==> src/rtl/exception_coprocessor_pkg.sv <==
// exception_coprocessor_pkg
//   Shared CP0 definitions: exception codes (Cause.ExcCode values), CP0
//   register numbers, SR/Cause bit positions and helpers that pack the
//   architectural register images returned by mfc0.
package exception_coprocessor_pkg;

  // Exception codes
  localparam logic [4:0] EXC_INT  = 5'd0;
  localparam logic [4:0] EXC_ADEL = 5'd4;
  localparam logic [4:0] EXC_ADES = 5'd5;
  localparam logic [4:0] EXC_SYS  = 5'd8;
  localparam logic [4:0] EXC_BP   = 5'd9;
  localparam logic [4:0] EXC_RI   = 5'd10;
  localparam logic [4:0] EXC_OV   = 5'd12;

  // CP0 register numbers
  localparam logic [4:0] CP0_SR    = 5'd12;
  localparam logic [4:0] CP0_CAUSE = 5'd13;
  localparam logic [4:0] CP0_EPC   = 5'd14;
  localparam logic [4:0] CP0_PRID  = 5'd15;

  // SR bit positions
  localparam int SR_IE     = 0;
  localparam int SR_EXL    = 1;
  localparam int SR_IM_LO  = 10;
  localparam int SR_IM_HI  = 15;

  // Cause bit positions
  localparam int CAUSE_EXC_LO = 2;
  localparam int CAUSE_EXC_HI = 6;
  localparam int CAUSE_IP_LO  = 10;
  localparam int CAUSE_IP_HI  = 15;
  localparam int CAUSE_BD     = 31;

  function automatic logic [31:0] sr_word(input logic [5:0] im,
                                          input logic       exl,
                                          input logic       ie);
    logic [31:0] w;
    w = '0;
    w[SR_IM_HI:SR_IM_LO] = im;
    w[SR_EXL]            = exl;
    w[SR_IE]             = ie;
    return w;
  endfunction

  function automatic logic [31:0] cause_word(input logic       bd,
                                             input logic [5:0] ip,
                                             input logic [4:0] exc);
    logic [31:0] w;
    w = '0;
    w[CAUSE_BD]                    = bd;
    w[CAUSE_IP_HI:CAUSE_IP_LO]     = ip;
    w[CAUSE_EXC_HI:CAUSE_EXC_LO]   = exc;
    return w;
  endfunction

endpackage

==> src/rtl/exception_coprocessor.sv <==
// exception_coprocessor
//   CP0 exception responder beside the memory stage. Arbitrates level
//   interrupts against the synchronous exception of the memory-stage
//   instruction, commits SR/Cause/EPC on accept, serves mfc0/mtc0 and eret.
// Ports:
//   clk, reset (async, active-low)
//   valid, exception, ExcCode[4:0], EPC_in[31:0], BD : memory-stage bundle
//   HWInt[5:0]        : level-sensitive interrupt lines
//   eret, we, addr[4:0], wdata[31:0] : eret / mtc0 controls
//   rdata[31:0]       : mfc0 data (combinational, pre-edge state)
//   handle_exception  : flush and redirect fetch this cycle
//   EPC_out[31:0]     : eret target
//   EXL               : handler in progress
module exception_coprocessor
  import exception_coprocessor_pkg::*;
#(
  parameter logic [31:0] PRID = 32'h5335_0052
) (
  input  logic        clk,
  input  logic        reset,
  input  logic        valid,
  input  logic        exception,
  input  logic [4:0]  ExcCode,
  input  logic [31:0] EPC_in,
  input  logic        BD,
  input  logic [5:0]  HWInt,
  input  logic        eret,
  input  logic        we,
  input  logic [4:0]  addr,
  input  logic [31:0] wdata,
  output logic [31:0] rdata,
  output logic        handle_exception,
  output logic [31:0] EPC_out,
  output logic        EXL
);

  logic [5:0]  im;
  logic        exl;
  logic        ie;
  logic [5:0]  ip;
  logic        cause_bd;
  logic [4:0]  cause_exc;
  logic [29:0] epc;

  logic int_req;
  logic exc_req;

  // Low EPC_in bits are forced to zero on commit.
  logic unused_epc_lo;
  assign unused_epc_lo = ^EPC_in[1:0];

  // IP is the registered copy of HWInt, so an interrupt is seen one edge
  // after the line rises.
  assign int_req          = valid & ie & ~exl & (|(im & ip));
  assign exc_req          = valid & exception & ~exl;
  assign handle_exception = int_req | exc_req;

  assign EXL     = exl;
  assign EPC_out = {epc, 2'b00};

  always_ff @(posedge clk or negedge reset) begin
    if (!reset) begin
      im        <= '0;
      exl       <= 1'b0;
      ie        <= 1'b0;
      ip        <= '0;
      cause_bd  <= 1'b0;
      cause_exc <= '0;
      epc       <= '0;
    end else begin
      ip <= HWInt;
      if (handle_exception) begin
        // Accept: the victim's eret/mtc0 never commits.
        exl       <= 1'b1;
        cause_bd  <= BD;
        cause_exc <= int_req ? EXC_INT : ExcCode;
        epc       <= EPC_in[31:2];
      end else begin
        if (we && addr == CP0_SR) begin
          im  <= wdata[SR_IM_HI:SR_IM_LO];
          exl <= wdata[SR_EXL];
          ie  <= wdata[SR_IE];
        end
        if (we && addr == CP0_EPC) begin
          epc <= wdata[31:2];
        end
        // Placed last so eret clears EXL even alongside an SR write.
        if (eret) begin
          exl <= 1'b0;
        end
      end
    end
  end

  always_comb begin
    rdata = '0;
    case (addr)
      CP0_SR:    rdata = sr_word(im, exl, ie);
      CP0_CAUSE: rdata = cause_word(cause_bd, ip, cause_exc);
      CP0_EPC:   rdata = {epc, 2'b00};
      CP0_PRID:  rdata = PRID;
      default:   rdata = '0;
    endcase
  end

endmodule

==> config.mk <==
export PLATFORM = ihp-sg13g2
export DESIGN_NAME = exception_coprocessor
export DESIGN_NICKNAME = d
export VERILOG_FILES = /design/src/rtl/exception_coprocessor_pkg.sv /design/src/rtl/exception_coprocessor.sv
export SDC_FILE = /design/constraint.sdc
export NUM_CORES = 1
export LEC_CHECK = 0
export BUFFER_PORTS_ARGS = -buffer_cell sg13g2_buf_2
export CAP_MARGIN = 20
export CORE_ASPECT_RATIO = 0.9
export CORE_MARGIN = 20
export CORE_UTILIZATION = 52
export DETAILED_ROUTE_END_ITERATION = 10
export PLACE_DENSITY = 0.88
export SYNTH_ARGS = -nofsm -noshare
export SYNTH_HDL_FRONTEND = slang
export SYNTH_SLANG_ARGS = --single-unit
export TNS_END_PERCENT = 10
==> constraint.sdc <==
create_clock -name clk -period 2.23 [get_ports clk]
set_input_delay 0.446 -clock clk [delete_from_list [all_inputs] [get_ports clk]]
set_output_delay 0.446 -clock clk [all_outputs]
set_load 0.01 [all_outputs]
# Word-level counts from Yosys, hierarchy flattened
# Cells that the tools add are included.
[op_classes] muxes=7 reduce_logical=6 eq_ne=4 n_bitwise=9
[ops] op="$pmux 32 s4" n=1
[ops] op="$mux 30" n=2
[ops] op="$eq 5x4->1 const B" n=4
[ops] op="$and 6x6->6" n=1
[ops] op="$reduce_or 6->1" n=1
[ops] op="$and 1x1->1" n=5
[ops] op="$mux 5" n=1
[ops] op="$mux 1" n=3
[ops] op="$reduce_bool 3->1" n=1
[ops] op="$logic_and 1x1->1" n=2
[ops] op="$not 1->1" n=2
[ops] op="$reduce_and 2->1" n=1
[ops] op="$reduce_bool 2->1" n=1
[ops] op="$or 1x1->1" n=1
[word_totals] in_bits=87 wordCells=33 out_inout_bits=66 ff_bits=50

# Logic depth before layout (Yosys ltp)
# Gate-level depths: netlist (run 1).
[logic_depth] word_depth=6 depth_mapped=6 ltp_nobuf=4

# Least setup slack after synthesis (run 1)
# Ideal clock, no wire load.
[synth_timing] path_kind="in2out" from="input addr[4]" to="output rdata[2]" t_arrival_ns=1.072 required_time_ns=1.784 setup_slack_ns=0.712 path_stages=4 n_path_buf=0 cell_sequence="nand3b_1 nor3_2 and2_1 a21o_1"
[synth_between] elab_chain_len=2 word_cells_on_any_way=5 cone_classes="eq/ne (4); mux (1)"
[synth_rtl] item="start, declared" line_no="exception_coprocessor.sv:29" text="input logic [4:0] addr,"
[synth_rtl] item="$eq 5x4->1" line_no="exception_coprocessor.sv:97" text="case (addr)"
[synth_rtl] item="$pmux 32 s4 *" line_no="exception_coprocessor.sv:97"
[synth_rtl] item="end, declared" line_no="exception_coprocessor.sv:31" text="output logic [31:0] rdata,"
# Mark *: on every way between the ends. The rest lies on a longest branch, timed or not.

# Final worst setup path (run 1)
[layout_timing] from="input addr[4]" to="output rdata[28]"
# Same word-level chain as after synthesis.

==> results of run 1 <==
synth_stat cells:
master	n
nand3_1	9
nor2b_1	1
a22oi_1	15
and2_1	16
buf_2	4
nor2_2	2
mux2_1	59
nand2_1	20
a21o_1	13
buf_8	4
mux2_2	3
nand3b_1	2
nor2b_2	1
tielo	1
and3_1	9
buf_1	6
nor2_1	2
nand4_1	2
and4_1	1
buf_16	3
dfrbpq_1	50
o21ai_1	11
a21oi_1	5
nand2b_2	1
a221oi_1	1
inv_1	11
or2_1	1
nor3_2	3
nand2b_1	1
where the power goes:
group / internal (mW) / total [mW] / switching (mW)
combinational: 0.309 / 0.521 / 0.212
sequential: 1.41 / 1.50 / 0.0888
clock: 0.157 / 0.355 / 0.198
worst max-delay path: stages:
cell and delay, ns:
buf_2 0.06, nand3b_1 0.21, nor3_2 0.12, buf_2 0.16, buf_1 0.19, a21o_1 0.15
buf_2 0.09
routing by layer:
layer | track usage | wire length, um
Metal4 | 0.000245 | 205
Metal5 | 0 | 16
Metal2 | 0.213 | 6380
Metal3 | 0.157 | 6480
state kept, by name, indices dropped and copies added, names as in the netlist:
register,cells
EXL,1
cause_exc,5
im,6
epc,30
cause_bd,1
ie,1
ip,6
kinds of logic after synthesis:
family	count (synthesis)	share of synthesized area
AO/OA/AOI/OAI	45	0.0950
flip-flops	50	0.477
other	1	0.00141
AND/OR/NAND/NOR	71	0.134
multiplexers	62	0.220
buffers and inverters	28	0.0721
final timing paths:
kind / from / to / slack, ns / cells past startpoint
worst max-delay path: addr[4] / rdata[28] / 0.34 / 7
worst min-delay path: HWInt[0] / ip[0]$_DFF_PN0_ / 0.30 / 1
worst max register to register: im[1]$_DFFE_PN0P_ / epc[14]$_DFFE_PN0P_ / 0.72 / 6
worst min register to register: cause_exc[4]$_DFFE_PN0P_ / cause_exc[4]$_DFFE_PN0P_ / 0.31 / 2
max in group asynchronous: reset / ip[3]$_DFF_PN0_ / 1.25 / 3
min in group asynchronous: reset / epc[16]$_DFFE_PN0P_ / 0.43 / 1
through the flow:
step	hold WS, ns	utilization	setup WS, ns	total power [mW]	std cells
floorplan	0.275	-	0.712	1.81	258
global placement	0.292	0.674	0.389	2.01	414
detailed placement	0.294	0.674	0.360	2.04	414
CTS	0.290	0.691	0.350	2.39	429
global route	0.278	0.691	0.257	2.47	429
finish	0.301	0.691	0.345	2.38	429
area by class of cell:
cell class | count | area (um^2) | area share
sequential | 50 | 2450 | 0.375
multi-input combinational | 178 | 2310 | 0.353
timing repair buffer | 173 | 1540 | 0.236
clock buffer | 9 | 131 | 0.0200
inverter | 11 | 59.9 | 0.00916
clock inverter | 6 | 32.7 | 0.00500
tie | 2 | 14.5 | 0.00222
==> impl_metrics.toml, run 1 <==
[clock_network]
ctsResizeCount = 0
insertion_delay_ns = 0.23
ctsRootBufferMaster = "buf_4"
htreeDepth = 3
post-cts-setup-buffers = 0
clkSinkCount = 50
cts_tree = "done"
clock_path_buffers = 2
path_clk_slew_ns = 0.05
cts_buffers = 9
hold_buffers = 0

[route]
vias = 2487
totalWireLength_mm = 13.1
first_iter_violations = 138
wl_per_cell_um = 30.5
vias_per_cell = 5.80
drt_pass1_iterations = 4
ant_nets = 0
route.detailed.drc = 0

[global_route]
grt_pass1_vias = 2693
grt_overflow = 0
grt_first_pass_wirelength_mm = 19.3
grt_util_all_layers = 0.0905
grt_max_degree = 9
antenna_found_initial = 0

[synthesis]
synth_area_leaders = "dfrbpq_1 48%, mux2_1 21%, a21o_1 3.2%"
syn_inst = 257
avgSynthCellArea_um2 = 20.0
synth_top_cell_area_share = 0.477
yosysWarnings = 1
synth_top_area_cell = "dfrbpq_1"
ys_types = 29
synth-seq-cells = 50
synth_area_um2 = 5130
ys_seq_area_frac = 0.477

[sta]
fin_skew_ns = 0.00575
slew_viol_final = 0
setup_violations = 0
rsz0062_at_grt = "no"
period_share = 0.845
worstMarginPinSlew_ns = 0.357
drv_fanout = 0
timing.fmax_ghz = 0.530
finalHoldViolCount = 0
layout_min_cycle_time_ns = 1.89
maxSlewHeadroom = 0.857
setup_tns_ns = 0

[place]
placed_area_um2 = 6370
dp_hpwl_mm = 11.0
place.gp.congestion = 0.617
io_buffers = 148

[die]
dieArea_um2 = 19400
die-width_um = 145
num_io_pins = 153
die_h_um = 134
design.core.area_um2 = 9450
rows = 24
nWellTaps = 0
start_util = 0.543

[final_layout]
final_common_cell = "buf_2"
nFillCells = 468
mostFrequentLayoutCells = "153 x buf_2, 59 x mux2_1, 50 x dfrbpq_1, 20 x nand2_1, 19 x buf_1"
nNetsFinal = 512
design_area_um2 = 6530
drive_gt1_frac = 0.403
diodes = 0
synthToLayoutAreaGrowth_pct = 27.3

[setup_path]
cp-end-kind = "output pin"
crit_type = "primary input to output pin"
startpoint_type = "primary input"
worst-path-max-fanout = 8
crit_required_ns = 1.78
cp_data_arrival_time_ns = 1.44

[pwr]
power_density_nw_per_um2 = 364
leakagePower_nw = 226
max-vdd-ir-drop_v = 0.00388

[status]
status = "complete, no violations"

[flow_run]
maxCapViolCount = 0

[worst_hold_path]
hold_class = "primary input to flop"
Note: power is estimated with default switching activity, not from simulation.
==> run 2: changes to the inputs <==
- CORE_UTILIZATION: 52 -> 48
- PLACE_DENSITY: 0.88 -> 0.82
- clock period: 2.23 -> 2 ns (I/O delays scaled with it)
==> run 2 against run 1 <==
- setup slack got worse by 0.13 ns
- non-clock buffer count is 8 higher
- critical path type unchanged
- global-route usage fell by 0.38 points
- sequential power up 11%
- via count up 0.20%
- largest cell class unchanged
- clock skew hardly changed
- register-to-register slack got worse by 0.11 ns
- combinational power is 13% higher
==> impl_metrics.toml, run 2 (same netlist as run 1, synthesis figures left out) <==
[pwr]
p_seq_frac = 0.629
max-vdd-ir-drop_v = 0.00553
swShare = 0.212
clkPwrFrac = 0.150
power_density_nw_per_um2 = 404
comb_power_share = 0.221
leakagePower_nw = 268
intPower_mw = 2.10
p_sw_uw = 562

[final_layout]
design_area_um2 = 6590
drive_gt1_frac = 0.391
final_common_cell = "buf_2"
mostFrequentLayoutCells = "151 x buf_2, 59 x mux2_1, 50 x dfrbpq_1, 29 x buf_1, 20 x nand2_1"
synthToLayoutAreaGrowth_pct = 28.3
largest-register = "epc"
nFillCells = 551
diodes = 0
largest_reg_flops = 30
nNetsFinal = 520
reg_top3 = "epc: 30 flops, im: 6 flops, ip: 6 flops"

[sta]
setup_tns_ns = 0
setup_violations = 0
drv_fanout = 0
maxSlewHeadroom = 0.851
fin_skew_ns = 0.00612
period_share = 0.895
finalHoldViolCount = 0
layout_min_cycle_time_ns = 1.79
rsz0062_at_grt = "no"
slew_viol_final = 0
worstMarginPinSlew_ns = 0.373
setup_ws_ns = 0.210
timing.fmax_ghz = 0.559

[setup_path]
cp-end-kind = "output pin"
startpoint_type = "primary input"
worst-path-max-fanout = 8
crit_required_ns = 1.60
reg2reg_from = "im[1]$_DFFE_PN0P_"
r2r_end = "epc[24]$_DFFE_PN0P_"
rrSetupSlack_ns = 0.61
reg2reg_depth = 6
crit_path_end = "rdata[24]"
setup.worst_path.start = "addr[4]"
crit_type = "primary input to output pin"
cp_data_arrival_time_ns = 1.39

[clock_network]
clock_path_buffers = 2
post-cts-setup-buffers = 0
cts_tree = "done"
hold_buffers = 0
insertion_delay_ns = 0.23
path_clk_slew_ns = 0.05
ctsResizeCount = 0
clkSinkCount = 50
cts_buffers = 9
ctsRootBufferMaster = "buf_4"
htreeDepth = 3

[route]
route.layer.metal2.wl_mm = 7.17
dr_wl_metal3_mm = 6.17
drt_pass1_iterations = 4
metal4_length_um = 120
vias_per_cell = 5.70
first_iter_violations = 218
top_layer_used = "Metal4"
wl_per_cell_um = 30.8
ant_nets = 0
route.detailed.drc = 0
vias = 2492
totalWireLength_mm = 13.5

[die]
die_h_um = 138
die-width_um = 149
num_io_pins = 153
nWellTaps = 0
rows = 25
design.core.area_um2 = 10300
start_util = 0.501
dieArea_um2 = 20600

[global_route]
grt_max_degree = 9
grt_util_all_layers = 0.0868
antenna_found_initial = 0
grt_pass1_vias = 2681
grt_overflow = 0
grt_first_pass_wirelength_mm = 19.6

[worst_hold_path]
hold_class = "primary input to flop"
min_path_cells = 1

[place]
dp_hpwl_mm = 11.3
io_buffers = 148
placed_area_um2 = 6420
place.gp.congestion = 0.622
place_ws_ns = 0.230

[status]
status = "complete, no violations"

[flow_run]
maxCapViolCount = 0
==> run 2: cell type report <==
cell class	instances	area, um^2	area share
sequential	50	2450	0.372
multi-input combinational	178	2310	0.350
timing repair buffer	181	1590	0.242
clock buffer	9	131	0.0198
inverter	11	59.9	0.00909
clock inverter	6	32.7	0.00496
tie	2	14.5	0.00220
==> run 2: per-stage QoR <==
step	hold WS (ns)	power [mW]	std cells	util
floorplan	0.275	2.01	258	-
global placement	0.292	2.25	422	0.627
detailed placement	0.292	2.28	422	0.627
CTS	0.247	2.67	437	0.643
global route	0.228	2.75	437	0.643
finish	0.254	2.66	437	0.643
==> run 2: worst max-delay path: stages <==
cell	delay (ns)
buf_2	0.06
nand3b_1	0.24
nor3_2	0.12
buf_4	0.15
buf_1	0.17
a21o_1	0.16
buf_2	0.09
==> run 2: worst min path at each step <==
stage                                        start                        to  slack (ns)
after floorplan           cause_exc[0]$_DFFE_PN0P_  cause_exc[0]$_DFFE_PN0P_        0.27
after global placement    cause_exc[2]$_DFFE_PN0P_  cause_exc[2]$_DFFE_PN0P_        0.29
after global routing                      HWInt[0]           ip[0]$_DFF_PN0_        0.23
after detailed placement  cause_exc[1]$_DFFE_PN0P_  cause_exc[1]$_DFFE_PN0P_        0.29
after CTS                                 HWInt[0]           ip[0]$_DFF_PN0_        0.25
final                                     HWInt[0]           ip[0]$_DFF_PN0_        0.25
==> run 2: power groups by stage <==
stage | clock network [mW] | logic (mW) | registers, mW
CTS | 0.403 | 0.591 | 1.67
finish | 0.398 | 0.588 | 1.67
global placement | 0 | 0.572 | 1.68
floorplan | 0 | 0.315 | 1.70
global route | 0.439 | 0.629 | 1.69
detailed placement | 0 | 0.588 | 1.69
==> run 2: layer usage <==
| metal | up-vias | track usage |
|---|---|---|
| Metal5 | - | 0 |
| Metal4 | 0 | 0 |
| Metal3 | 37 | 0.143 |
| Metal2 | 1146 | 0.211 |
| Metal1 | 1309 | - |
==> run 3: changes to the inputs <==
- CORE_UTILIZATION: 48 -> 44
- PLACE_DENSITY: 0.82 -> 0.79
- REMOVE_ABC_BUFFERS: not set -> 1
- clock period: 2 -> 1.5 ns (I/O delays scaled with it)
==> run 3 against run 2 <==
- final cell count increased by 0.92%
- routed wire length decreased by 3.8%
- clock skew increased by 0.00068 ns
==> impl_metrics.toml, run 3 (same netlist as run 1, synthesis figures left out) <==
[status]
status = "complete, no violations"

[route]
metal4_length_um = 62
totalWireLength_mm = 12.9
vias_per_cell = 5.56
first_iter_violations = 120
vias = 2450
drt_pass1_iterations = 4
route.detailed.drc = 0
wl_per_cell_um = 29.3
route.layer.metal2.wl_mm = 7.26
dr_wl_metal3_mm = 5.62
ant_nets = 0

[place]
io_buffers = 148
place.gp.congestion = 0.580
dp_hpwl_mm = 10.7

[die]
dieArea_um2 = 21900
rows = 26
nWellTaps = 0
die_h_um = 142
design.core.area_um2 = 11100
num_io_pins = 153
start_util = 0.461
die-width_um = 154

[pwr]
total_power_mw = 3.54
leakagePower_nw = 319
max-vdd-ir-drop_v = 0.00653
power_density_nw_per_um2 = 522

[final_layout]
diodes = 0
nNetsFinal = 524
final_common_cell = "buf_2"
synthToLayoutAreaGrowth_pct = 32.3
largest_reg_flops = 30
mostFrequentLayoutCells = "153 x buf_2, 59 x mux2_1, 50 x dfrbpq_1, 20 x nand2_1, 19 x buf_1"
reg_top3 = "epc: 30 flops, im: 6 flops, ip: 6 flops"
drive_gt1_frac = 0.420
largest-register = "epc"

[clock_network]
htreeDepth = 3
cts_tree = "done"
cts_buffers = 9
hold_buffers = 0
insertion_delay_ns = 0.24
path_clk_slew_ns = 0.05
clock_path_buffers = 2
post-cts-setup-buffers = 0
ctsRootBufferMaster = "buf_4"
clkSinkCount = 50
ctsResizeCount = 0

[setup_path]
worst-path-max-fanout = 7
cp_data_arrival_time_ns = 1.12
startpoint_type = "primary input"
crit_type = "primary input to output pin"
cp-end-kind = "output pin"
crit_required_ns = 1.20

[sta]
rsz0062_at_grt = "no"
maxSlewHeadroom = 0.849
layout_min_cycle_time_ns = 1.42
fin_skew_ns = 0.00680
period_share = 0.947
whs_ns = 0.148
setup_tns_ns = 0
finalHoldViolCount = 0
setup_violations = 0
worstMarginPinSlew_ns = 0.379
slew_viol_final = 0
drv_fanout = 0
timing.fmax_ghz = 0.704

[global_route]
grt_overflow = 0
grt_first_pass_wirelength_mm = 19.2
antenna_found_initial = 0
grt_util_all_layers = 0.0799
grt_pass1_vias = 2671
grt_max_degree = 9

[worst_hold_path]
hold_class = "primary input to flop"

[flow_run]
maxCapViolCount = 0
-- run 3: cell count changes in the layout (fill, tap and decap cells not counted) --
cell,previous run,this run
buf_1,29,19
buf_8,0,9
buf_2,151,153
buf_4,10,13
-- run 3: through the flow --
step                      cells  instance area, um^2   util  worst slack (ns)
after floorplan             241                 4830      -          -0.00662
after global placement      426                 6620  0.595            0.0761
after detailed placement    426                 6620  0.595            0.0591
after CTS                   441                 6790  0.610            0.0608
after global routing        441                 6790  0.610           0.00797
final                       441                 6790  0.610            0.0794
-- run 3: per-layer routing --
metal | global-route usage | share of wire
Metal4 | 0 | 0.0048
Metal5 | 0 | 0
Metal2 | 0.204 | 0.56
Metal3 | 0.126 | 0.43
-- run 3: layout make-up --
cell class              instances  area (um^2)
clock buffers                   9          131
flip-flops and latches         50         2450
multi-input cells             178         2310
fillers                       603         4340
repair buffers                185         1800
tie cells                       2         14.5
clock inverters                 6         32.7
inverters                      11         59.9
-- run 3: final timing paths --
path / from / to / slack (ns) / cells after the start
setup / recovery: addr[4] / rdata[31] / 0.08 / 8
hold / removal: HWInt[1] / ip[1]$_DFF_PN0_ / 0.15 / 1
setup reg to reg: im[1]$_DFFE_PN0P_ / epc[28]$_DFFE_PN0P_ / 0.27 / 5
hold reg to reg: cause_exc[3]$_DFFE_PN0P_ / cause_exc[3]$_DFFE_PN0P_ / 0.31 / 2
max in group asynchronous: reset / im[0]$_DFFE_PN0P_ / 0.77 / 3
min in group asynchronous: reset / epc[7]$_DFFE_PN0P_ / 0.28 / 1
-- run 3: worst max-delay path, cell delays in order --
cell and delay [ns]:
buf_2 0.06, nand3b_1 0.13, buf_2 0.12, nor3_2 0.10, buf_4 0.14, and2_1 0.10
a21o_1 0.07, buf_2 0.08
-- run 3: report_power, final --
part / switching [mW] / internal (mW)
combinational: 0.310 / 0.483
sequential: 0.118 / 2.10
clock: 0.300 / 0.233
